### src/rtl/des_mode_ctrl_if.sv
// Bundle of the stream, IV-load, engine and debug signals of des_mode_ctrl.
// The slave modport is the controller; the master modport is its environment.
interface des_mode_ctrl_if #(
    parameter int DATA_WIDTH = 64,
    parameter int FIFO_DEPTH = 4,
    parameter int NUM_CH     = 2
);
    localparam int CH_W  = (NUM_CH > 1) ? $clog2(NUM_CH) : 1;
    localparam int LVL_W = $clog2(FIFO_DEPTH + 1);

    // Handshakes: a transfer happens on a rising edge where valid and ready are
    // both high; once raised, valid and its payload hold until that transfer.
    logic                         in_valid;
    logic                         in_ready;
    logic [DATA_WIDTH-1:0]        in_data;
    logic [CH_W-1:0]              in_ch;
    logic                         in_mode;
    logic                         in_encrypt;

    logic                         iv_load;
    logic [CH_W-1:0]              iv_ch;
    logic [DATA_WIDTH-1:0]        iv_data;

    logic                         core_start;
    logic                         core_encrypt;
    logic [DATA_WIDTH-1:0]        core_data;
    logic                         core_done;
    logic [DATA_WIDTH-1:0]        core_result;

    logic                         out_valid;
    logic                         out_ready;
    logic [DATA_WIDTH-1:0]        out_data;
    logic [CH_W-1:0]              out_ch;

    logic [LVL_W-1:0]             fifo_level;

    logic [1:0]                   dbg_state;
    logic [NUM_CH*DATA_WIDTH-1:0] dbg_iv;

    modport slave (
        input  in_valid, in_data, in_ch, in_mode, in_encrypt,
        input  iv_load, iv_ch, iv_data,
        input  core_done, core_result,
        input  out_ready,
        output in_ready, core_start, core_encrypt, core_data,
        output out_valid, out_data, out_ch, fifo_level,
        output dbg_state, dbg_iv
    );

    modport master (
        output in_valid, in_data, in_ch, in_mode, in_encrypt,
        output iv_load, iv_ch, iv_data,
        output core_done, core_result,
        output out_ready,
        input  in_ready, core_start, core_encrypt, core_data,
        input  out_valid, out_data, out_ch, fifo_level,
        input  dbg_state, dbg_iv
    );
endinterface

### src/rtl/des_mode_ctrl.sv
// ECB/CBC mode controller: input FIFO, per-channel chaining IVs and a
// start/done sequencer for an iterative block-cipher round engine.
module des_mode_ctrl #(
    parameter int DATA_WIDTH = 64,
    parameter int FIFO_DEPTH = 4,
    parameter int NUM_CH     = 2
) (
    input  logic           clk,
    input  logic           rst,
    des_mode_ctrl_if.slave bus
);
    localparam int CH_W  = (NUM_CH > 1) ? $clog2(NUM_CH) : 1;
    localparam int LVL_W = $clog2(FIFO_DEPTH + 1);
    localparam int PTR_W = $clog2(FIFO_DEPTH);
    localparam int ENT_W = CH_W + 2 + DATA_WIDTH;

    typedef enum logic [1:0] {
        S_IDLE  = 2'd0,
        S_ISSUE = 2'd1,
        S_WAIT  = 2'd2,
        S_OUT   = 2'd3
    } state_t;

    state_t state_q, state_d;

    logic [ENT_W-1:0]      mem_q [FIFO_DEPTH];
    logic [PTR_W-1:0]      wr_ptr_q, rd_ptr_q;
    logic [LVL_W-1:0]      level_q, level_d;
    logic                  full, empty, push, pop;

    logic [ENT_W-1:0]      head;
    logic [CH_W-1:0]       head_ch;
    logic                  head_mode, head_enc;
    logic [DATA_WIDTH-1:0] head_data;

    logic [DATA_WIDTH-1:0] work_data_q, work_iv_q;
    logic [CH_W-1:0]       work_ch_q;
    logic                  work_mode_q, work_enc_q;
    logic [DATA_WIDTH-1:0] core_data_q;
    logic                  core_enc_q;
    logic [DATA_WIDTH-1:0] out_data_q;
    logic [CH_W-1:0]       out_ch_q;
    logic [DATA_WIDTH-1:0] iv_q [NUM_CH];

    logic                  capture, chain_upd, start_o, out_valid_o;
    logic [DATA_WIDTH-1:0] chain_val, result_val;

    // ---------------- input FIFO ----------------
    assign full  = (level_q == LVL_W'(FIFO_DEPTH));
    assign empty = (level_q == '0);
    assign push  = bus.in_valid && !full;

    assign head      = mem_q[rd_ptr_q];
    assign head_ch   = head[ENT_W-1 -: CH_W];
    assign head_mode = head[DATA_WIDTH+1];
    assign head_enc  = head[DATA_WIDTH];
    assign head_data = head[DATA_WIDTH-1:0];

    always_ff @(posedge clk) begin
        if (push) begin
            mem_q[wr_ptr_q] <= {bus.in_ch, bus.in_mode, bus.in_encrypt, bus.in_data};
        end
    end

    always_comb begin
        level_d = level_q;
        if (push && !pop) begin
            level_d = level_q + 1'b1;
        end else if (pop && !push) begin
            level_d = level_q - 1'b1;
        end
    end

    always_ff @(posedge clk or negedge rst) begin
        if (!rst) begin
            wr_ptr_q <= '0;
            rd_ptr_q <= '0;
            level_q  <= '0;
        end else begin
            if (push) wr_ptr_q <= wr_ptr_q + 1'b1;
            if (pop)  rd_ptr_q <= rd_ptr_q + 1'b1;
            level_q <= level_d;
        end
    end

    // ---------------- sequencer ----------------
    always_comb begin
        state_d     = state_q;
        pop         = 1'b0;
        start_o     = 1'b0;
        out_valid_o = 1'b0;
        capture     = 1'b0;
        case (state_q)
            S_IDLE: begin
                if (!empty) begin
                    pop     = 1'b1;
                    state_d = S_ISSUE;
                end
            end
            S_ISSUE: begin
                start_o = 1'b1;
                state_d = S_WAIT;
            end
            S_WAIT: begin
                if (bus.core_done) begin
                    capture = 1'b1;
                    state_d = S_OUT;
                end
            end
            S_OUT: begin
                out_valid_o = 1'b1;
                if (bus.out_ready) state_d = S_IDLE;
            end
            default: state_d = S_IDLE;
        endcase
    end

    always_ff @(posedge clk or negedge rst) begin
        if (!rst) state_q <= S_IDLE;
        else      state_q <= state_d;
    end

    // ---------------- datapath ----------------
    // CBC decrypt un-whitens the engine output; every other case passes it through.
    assign result_val = (work_mode_q && !work_enc_q) ? (bus.core_result ^ work_iv_q)
                                                     : bus.core_result;
    assign chain_upd  = capture && work_mode_q;
    assign chain_val  = work_enc_q ? bus.core_result : work_data_q;

    always_ff @(posedge clk or negedge rst) begin
        if (!rst) begin
            work_data_q <= '0;
            work_iv_q   <= '0;
            work_ch_q   <= '0;
            work_mode_q <= 1'b0;
            work_enc_q  <= 1'b0;
            core_data_q <= '0;
            core_enc_q  <= 1'b0;
            out_data_q  <= '0;
            out_ch_q    <= '0;
        end else begin
            if (pop) begin
                work_data_q <= head_data;
                work_iv_q   <= iv_q[head_ch];
                work_ch_q   <= head_ch;
                work_mode_q <= head_mode;
                work_enc_q  <= head_enc;
                core_data_q <= (head_mode && head_enc) ? (head_data ^ iv_q[head_ch])
                                                       : head_data;
                core_enc_q  <= head_enc;
            end
            if (capture) begin
                out_data_q <= result_val;
                out_ch_q   <= work_ch_q;
            end
        end
    end

    // An explicit load overrides a chaining update to the same channel.
    always_ff @(posedge clk or negedge rst) begin
        if (!rst) begin
            for (int c = 0; c < NUM_CH; c++) iv_q[c] <= '0;
        end else begin
            for (int c = 0; c < NUM_CH; c++) begin
                if (chain_upd && (work_ch_q == CH_W'(c))) iv_q[c] <= chain_val;
                if (bus.iv_load && (bus.iv_ch == CH_W'(c))) iv_q[c] <= bus.iv_data;
            end
        end
    end

    always_comb begin
        bus.dbg_iv = '0;
        for (int c = 0; c < NUM_CH; c++) begin
            bus.dbg_iv[c*DATA_WIDTH +: DATA_WIDTH] = iv_q[c];
        end
    end

    assign bus.in_ready     = !full;
    assign bus.fifo_level   = level_q;
    assign bus.core_start   = start_o;
    assign bus.core_encrypt = core_enc_q;
    assign bus.core_data    = core_data_q;
    assign bus.out_valid    = out_valid_o;
    assign bus.out_data     = out_data_q;
    assign bus.out_ch       = out_ch_q;
    assign bus.dbg_state    = state_q;
endmodule
### src/flat_wrapper.sv
// flat-port wrapper written by rule: the top's interface ports become plain ports
module des_mode_ctrl_flat 
#(
    parameter int DATA_WIDTH = 64,
    parameter int FIFO_DEPTH = 4,
    parameter int NUM_CH     = 2
)
  (clk, rst, bus_in_valid, bus_in_data, bus_in_ch, bus_in_mode, bus_in_encrypt, bus_iv_load, bus_iv_ch, bus_iv_data, bus_core_done, bus_core_result, bus_out_ready, bus_in_ready, bus_core_start, bus_core_encrypt, bus_core_data, bus_out_valid, bus_out_data, bus_out_ch, bus_fifo_level, bus_dbg_state, bus_dbg_iv);
  des_mode_ctrl_if #(.DATA_WIDTH(DATA_WIDTH), .FIFO_DEPTH(FIFO_DEPTH), .NUM_CH(NUM_CH)) bus_i ();
  input  logic clk;
  input  logic rst;
  input wire logic [$bits(bus_i.in_valid)-1:0] bus_in_valid;
  input wire logic [$bits(bus_i.in_data)-1:0] bus_in_data;
  input wire logic [$bits(bus_i.in_ch)-1:0] bus_in_ch;
  input wire logic [$bits(bus_i.in_mode)-1:0] bus_in_mode;
  input wire logic [$bits(bus_i.in_encrypt)-1:0] bus_in_encrypt;
  input wire logic [$bits(bus_i.iv_load)-1:0] bus_iv_load;
  input wire logic [$bits(bus_i.iv_ch)-1:0] bus_iv_ch;
  input wire logic [$bits(bus_i.iv_data)-1:0] bus_iv_data;
  input wire logic [$bits(bus_i.core_done)-1:0] bus_core_done;
  input wire logic [$bits(bus_i.core_result)-1:0] bus_core_result;
  input wire logic [$bits(bus_i.out_ready)-1:0] bus_out_ready;
  output wire logic [$bits(bus_i.in_ready)-1:0] bus_in_ready;
  output wire logic [$bits(bus_i.core_start)-1:0] bus_core_start;
  output wire logic [$bits(bus_i.core_encrypt)-1:0] bus_core_encrypt;
  output wire logic [$bits(bus_i.core_data)-1:0] bus_core_data;
  output wire logic [$bits(bus_i.out_valid)-1:0] bus_out_valid;
  output wire logic [$bits(bus_i.out_data)-1:0] bus_out_data;
  output wire logic [$bits(bus_i.out_ch)-1:0] bus_out_ch;
  output wire logic [$bits(bus_i.fifo_level)-1:0] bus_fifo_level;
  output wire logic [$bits(bus_i.dbg_state)-1:0] bus_dbg_state;
  output wire logic [$bits(bus_i.dbg_iv)-1:0] bus_dbg_iv;
  assign bus_i.in_valid = bus_in_valid;
  assign bus_i.in_data = bus_in_data;
  assign bus_i.in_ch = bus_in_ch;
  assign bus_i.in_mode = bus_in_mode;
  assign bus_i.in_encrypt = bus_in_encrypt;
  assign bus_i.iv_load = bus_iv_load;
  assign bus_i.iv_ch = bus_iv_ch;
  assign bus_i.iv_data = bus_iv_data;
  assign bus_i.core_done = bus_core_done;
  assign bus_i.core_result = bus_core_result;
  assign bus_i.out_ready = bus_out_ready;
  assign bus_in_ready = bus_i.in_ready;
  assign bus_core_start = bus_i.core_start;
  assign bus_core_encrypt = bus_i.core_encrypt;
  assign bus_core_data = bus_i.core_data;
  assign bus_out_valid = bus_i.out_valid;
  assign bus_out_data = bus_i.out_data;
  assign bus_out_ch = bus_i.out_ch;
  assign bus_fifo_level = bus_i.fifo_level;
  assign bus_dbg_state = bus_i.dbg_state;
  assign bus_dbg_iv = bus_i.dbg_iv;
  des_mode_ctrl #(.DATA_WIDTH(DATA_WIDTH), .FIFO_DEPTH(FIFO_DEPTH), .NUM_CH(NUM_CH)) u_core (.clk(clk), .rst(rst), .bus(bus_i));
endmodule
### config.mk
export PLATFORM = asap7
export DESIGN_NAME = des_mode_ctrl_flat
export DESIGN_NICKNAME = d
export VERILOG_FILES = /design/src/rtl/des_mode_ctrl_if.sv /design/src/rtl/des_mode_ctrl.sv /design/src/flat_wrapper.sv
export SDC_FILE = /design/constraint.sdc
export NUM_CORES = 1
export LEC_CHECK = 0
export BUFFER_PORTS_ARGS = -buffer_cell BUFx2_ASAP7_75t_R
export CAP_MARGIN = 20
export CELL_PAD_IN_SITES_DETAIL_PLACEMENT = 1
export CELL_PAD_IN_SITES_GLOBAL_PLACEMENT = 1
export CORE_ASPECT_RATIO = 0.8
export CORE_MARGIN = 3
export CORE_UTILIZATION = 49
export CORNER = WC
export CTS_BUF_LIST = BUFx2_ASAP7_75t_R BUFx4_ASAP7_75t_R BUFx8_ASAP7_75t_R
export CTS_CLUSTER_DIAMETER = 50
export CTS_CLUSTER_SIZE = 28
export DETAILED_ROUTE_END_ITERATION = 8
export GPL_TIMING_DRIVEN = 1
export PLACE_DENSITY = 0.82
export SLEW_MARGIN = 20
export SYNTH_ARGS = -nofsm -noshare
export SYNTH_HDL_FRONTEND = slang
export SYNTH_SLANG_ARGS = --single-unit
### constraint.sdc
# times in ps, capacitances in fF
create_clock -name clk -period 660 [get_ports clk]
set_input_delay 33 -clock clk [delete_from_list [all_inputs] [get_ports clk]]
set_output_delay 33 -clock clk [all_outputs]
set_load 5 [all_outputs]
# Word-level counts from Yosys, hierarchy flattened
# Memory sizes are Yosys's and may differ from the RTL's.
# Index checks and enable logic that the tools add are counted.
[op_classes]
n_lt_le_gt_ge = 1
mux = 24
n_addsub = 4
eq_ne = 7
bitwise_logic = 5
reduce_logical = 20
[op_table]
columns = ["operator", "count"]
rows = [
  ["$mux W64", 10],
  ["$xor A64 B64 Y64", 2],
  ["$logic_and A1 B1 Y1", 10],
  ["$mux W1", 8],
  ["$pmux W2 S4", 1],
  ["$mux W2", 3],
  ["$mux W3", 2],
  ["$ne A2 B2 Y1 const B", 3],
  ["$reduce_bool A2 Y1", 3],
  ["$add A2 B1 Y2 const B", 2],
  ["$eq A2 B2 Y1 const B", 2],
  ["$logic_not A1 Y1", 4],
  ["$add A3 B1 Y3 const B", 1],
  ["$eq A3 B3 Y1 const B", 1],
  ["$logic_not A3 Y1", 1],
  ["$reduce_and A3 Y1", 1],
  ["$sub A3 B1 Y3 const B", 1],
  ["$eq A2 B1 Y1 const B", 1],
  ["$ge A2 B2 Y1 const B", 1],
  ["$logic_not A2 Y1", 1],
  ["$not A1 Y1", 2],
  ["$not A1 Y2", 1],
]
[totals]
mem_count = 1
ramBits = 268
reg_bits = 397
out_inout_bits = 266
[memory_table]
columns = ["name", "words", "word_bits", "rd", "rd_ports_with_merged_regs", "wr", "line_no", "text"]
rows = [
  ["u_core.mem_q", 4, 67, 1, 0, 1, "des_mode_ctrl.sv:26", "logic [ENT_W-1:0] mem_q [FIFO_DEPTH];"],
]

# Depth between registers and ports, before layout
[logic_depth]
depth_word = 7
mapped_depth = 8
depth_no_buf = 5

# Worst setup path before layout
# OpenSTA, ideal clock, no wires.
[synth_path]
kind = "reg-to-reg"
startpoint = "register u_core.rd_ptr_q[0]"
endpoint = "register u_core.core_data_q[10], in the netlist u_core.bus.core_data[10]"
setup_slack_ps = 168.9
stages_incl_launch_ff = 8
synth_period_minus_slack_ps = 491.1
path_buffers = 2
setup_time_ps = 34.5
required_time_ps = 625.5
t_arrival_ps = 456.6
path_cell_list = "DFFASRHQNx1 -> BUFx6f -> AND2x2 -> AO211x2 -> AOI221x1 -> BUFx6f -> AND4x1 -> AO211x2"
[synth_between]
elab_chain_cells = 7
word_cells_on_any_way = 8
[synth_lines]
columns = ["element", "line_no", "text"]
rows = [
  ["start: declaration", "des_mode_ctrl.sv:27", "logic [PTR_W-1:0] wr_ptr_q, rd_ptr_q;"],
  ["start signal: assignment", "des_mode_ctrl.sv:81", "if (pop) rd_ptr_q <= rd_ptr_q + 1'b1;"],
  ["$mem_v2 Z4 W67 *", "--", ""],
  ["$not A1 Y2 (implied by the code)", "des_mode_ctrl.sv:148", "core_data_q <= (head_mode && head_enc) ? (head_data ^ iv_q[head_ch])"],
  ["$mux W64 (implied by the code) (3 in a row)", "des_mode_ctrl.sv:148", ""],
  ["$xor A64 B64 Y64", "des_mode_ctrl.sv:148", ""],
  ["$mux W64 *", "des_mode_ctrl.sv:148", ""],
  ["end signal: assignment", "des_mode_ctrl.sv:148", ""],
  ["end: declaration", "des_mode_ctrl.sv:39", "logic [DATA_WIDTH-1:0] core_data_q;"],
]
# Mark *: on every way between the ends. The rest lies on a longest branch, timed or not. The select of a mux whose other input is x is not followed.
# A chain may end at the register's enable or synchronous reset.

# Final worst setup path
[layout_path]
startpoint = "register u_core.state_q[1], in the netlist u_core.bus.dbg_state[1]"
endpoint = "register u_core.iv_q (netlist bit u_core.bus.dbg_iv[62])"
[layout_between]
elab_chain_cells = 5
[layout_lines]
columns = ["element", "line_no", "text"]
rows = [
  ["start: declaration", "des_mode_ctrl.sv:24", "state_t state_q, state_d;"],
  ["start signal: assignment", "des_mode_ctrl.sv:120", "else state_q <= state_d;"],
  ["$eq A2 B2 Y1", "des_mode_ctrl.sv:93", "case (state_q)"],
  ["$mux W1", "des_mode_ctrl.sv:93", ""],
  ["$logic_and A1 B1 Y1", "des_mode_ctrl.sv:127", "assign chain_upd = capture && work_mode_q;"],
  ["$logic_and A1 B1 Y1", "des_mode_ctrl.sv:165", "if (chain_upd && (work_ch_q == CH_W'(c))) iv_q[c] <= chain_val;"],
  ["$reduce_bool A2 Y1 (no source line)", "--", ""],
  ["end signal: indexed assignment", "des_mode_ctrl.sv:165", ""],
  ["end signal: indexed assignment", "des_mode_ctrl.sv:166", "if (bus.iv_load && (bus.iv_ch == CH_W'(c))) iv_q[c] <= bus.iv_data;"],
  ["end: declaration", "des_mode_ctrl.sv:43", "logic [DATA_WIDTH-1:0] iv_q [NUM_CH];"],
]
# Every way passes these cells.

==> impl_metrics.toml <==
[outcome]
outcome = "completed"

[global_route]
grt_overflow_total = 0
grtUsageTotal = 0.130
grt_start_max_net_pins = 80
grt_pass1_vias = 38700
grt_first_pass_wirelength_um = 24200

[timing]
tightest_slew_ps = 243
finalCritPeriodShare = 0.883
rsz0062_at_grt = "false"
slew_headroom = 0.241
min_period_ps = 583
hold_viol_final = 0
slew_violations = 0
finalSetupViolCount = 0
fmax_ghz = 1.72
tns_ps = 0
fin_skew_ps = 12.1

[finish]
layout.nets = 5394
n_fill_cell = 7816
seqCellArea_sq_um = 229
syn_to_final_growth_pct = 19.9
drive_above_1_share = 0.391
diodes = 0
multi_input_area_sq_um = 248

[worst_setup_path]
end_kind = "register"
critical_path_class = "reg2reg"
cp.arrival_ps = 722
worstSetupStartpointType = "register"
cp_max_fo = 20
worstPathRequired_ps = 799

[route]
drt_wl_total_um = 17000
vias_per_cell = 7.84
drcViolationCount = 0
antenna_left = 0
dr.pass1.iters = 5
vias = 43000
wire_per_inst_um = 3.10
drt_iter0_markers = 1425

[yosys]
ys_ff_latch = 665
avgSynthCellArea_sq_um = 0.136
synth_area_leader_cell = "DFFASRHQNx1"
synth_cells = 3829
ys_types = 27
synth_flop_cell = "DFFASRHQNx1"
synth_top_area_frac = 0.290
synthArstFlopShare = 0.597
syn-cell-area_sq_um = 520
yosys_warnings = 1
synth_area_leaders = "DFFASRHQNx1 (29%), DFFHQNx1 (15%), AO21x1 (7.8%), NOR2x1 (6.7%), OA21x2 (5.1%)"
yosysSeqAreaShare = 0.440

[die]
die_y_um = 35.1
initial_core_util = 0.499
ios = 468
die-area_sq_um = 1490
die_w_um = 42.4
fp.coreArea_sq_um = 1040
rows = 106

[power_and_ir_drop]
p_per_area_nw_per_um2 = 10100
p_leak_nw = 5970
ir_drop_uv = 4970
finalPower_mw = 6.27

[placement]
dp_hpwl_um = 11200
port_buffers = 467
gp_congestion = 0.596

[clock_network]
insertion_delay_ps = 142
cts_max_level = 1
cts_buffers = 27
clock_path_buffers = 3
cts_tree = "built"
ctsHoldBuffers = 660
clockRootBuffer = "BUFx8"
cts_sinks = 665
postCtsSetupBuffers = 0
clkSlewWorstSetupHoldPaths_ps = 53

[flow_run]
maxCapViolations = 0

[min_path]
hp-class = "in2reg"
worst paths after layout:
kind | start | cells after the start | slack [ps] | end
min in group asynchronous | rst | 6 | 24 | u_core.bus.dbg_iv[36]$_DFFE_PN0P_
max in group asynchronous | rst | 7 | 496 | u_core.bus.dbg_iv[53]$_DFFE_PN0P_
worst max register to register | u_core.bus.dbg_state[1]$_DFFE_PN0P_ | 7 | 77 | u_core.bus.dbg_iv[62]$_DFFE_PN0P_
worst min register to register | u_core.work_iv_q[62]$_DFFE_PN0P_ | 1 | 82 | u_core.work_iv_q[62]$_DFFE_PN0P_
worst min-delay path | bus_iv_data[22] | 5 | 8 | u_core.bus.dbg_iv[86]$_DFFE_PN0P_
worst max-delay path | u_core.bus.dbg_state[1]$_DFFE_PN0P_ | 7 | 77 | u_core.bus.dbg_iv[62]$_DFFE_PN0P_
state kept, by name (all words and copies together) (netlist names), 3 cells and up:
| name | flops |
|---|---|
| u_core.work_iv_q | 64 |
| u_core.bus.core_data | 64 |
| u_core.work_data_q | 64 |
| u_core.bus.out_data | 64 |
| u_core.mem_q | 268 |
| u_core.bus.fifo_level | 3 |
| u_core.bus.dbg_iv | 128 |
worst max-delay path: stages, from the launching register on:
cell	delay, ps
DFFASRHQNx1	129
INVx1	37
AND3x1	66
AO32x2	126
BUFx5	94
NOR2x1	29
AO21x1	37
BUFx2	29
placed cells by master, fill, tap and decap left out, types with 63 or more instances in the layout:
cell type / netlist / layout
AO211x2: 69 / 69
AO21x1: 461 / 461
AO22x1: 64 / 63
AND2x2: 140 / 140
BUFx2: 299 / 1191
OR3x1: 200 / 200
OA21x2: 259 / 259
NAND2x1: 260 / 260
DFFASRHQNx1: 397 / 397
INVx1: 461 / 459
TIEHIx1: 1 / 397
AOI21x1: 67 / 67
AND4x1: 64 / 64
NOR2x1: 399 / 399
DFFHQNx1: 268 / 268
AO221x1: 129 / 129
OA211x2: 194 / 194
XNOR2x2: 71 / 71
kinds of logic after synthesis:
family                 count (synthesis)  synth area share
AO/OA/AOI/OAI                       1250             0.272
other                                  1         0.0000842
AND/OR/NAND/NOR                     1072             0.182
XOR/XNOR                              71            0.0219
flip-flops                           665             0.440
buffers and inverters                770            0.0831
layer usage:
| layer | up-vias | global-route usage | routed length, um |
|---|---|---|---|
| M7 | - | 0 | 1 |
| M6 | 2 | 0 | 0 |
| M5 | 2 | 0.0415 | 978 |
| M4 | 559 | 0.0348 | 2300 |
| M3 | 3537 | 0.267 | 8140 |
| M2 | 23600 | 0.288 | 5570 |
| M1 | 15200 | - | - |
synthesized netlist by cell type, types with 64 or more instances:
library cell    n
AND2x2        140
AND4x1         64
AO211x2        69
AO21x1        461
AO221x1       129
AO22x1         64
AOI21x1        67
BUFx2         299
DFFASRHQNx1   397
DFFHQNx1      268
INVx1         461
NAND2x1       260
NOR2x1        399
OA211x2       194
OA21x2        259
OR3x1         200
XNOR2x2        71
area by class of cell:
cell class,instances,area share
sequential,665,0.367
tie,397,0.0279
clock inverter,2,0.000304
timing repair buffer,1244,0.152
clock buffer,48,0.0100
multi-input combinational,2393,0.398
inverter,464,0.0328
tap,266,0.0125
power by group:
group	leakage [nW]	internal, mW	total, mW	switching, mW
Clock	112	0.135	0.422	0.287
Combinational	4050	1.70	3.80	2.09
Sequential	1810	1.74	2.05	0.302
metrics by stage:
stage | hold WS [ps] | area [sq um] | util | std cells | setup slack (ps)
2_1_floorplan | 4.75 | 537 | - | 4225 | 169
3_3_place_gp | 53.4 | 566 | 0.544 | 4748 | 112
3_5_place_dp | 54.1 | 566 | 0.544 | 4748 | 104
4_1_cts | 0.0111 | 620 | 0.597 | 5458 | 98.8
5_1_grt | 0.0323 | 623 | 0.599 | 5479 | 73.6
6_report | 8.45 | 623 | 0.599 | 5479 | 77.3
Power figures use the tool's default switching activity.
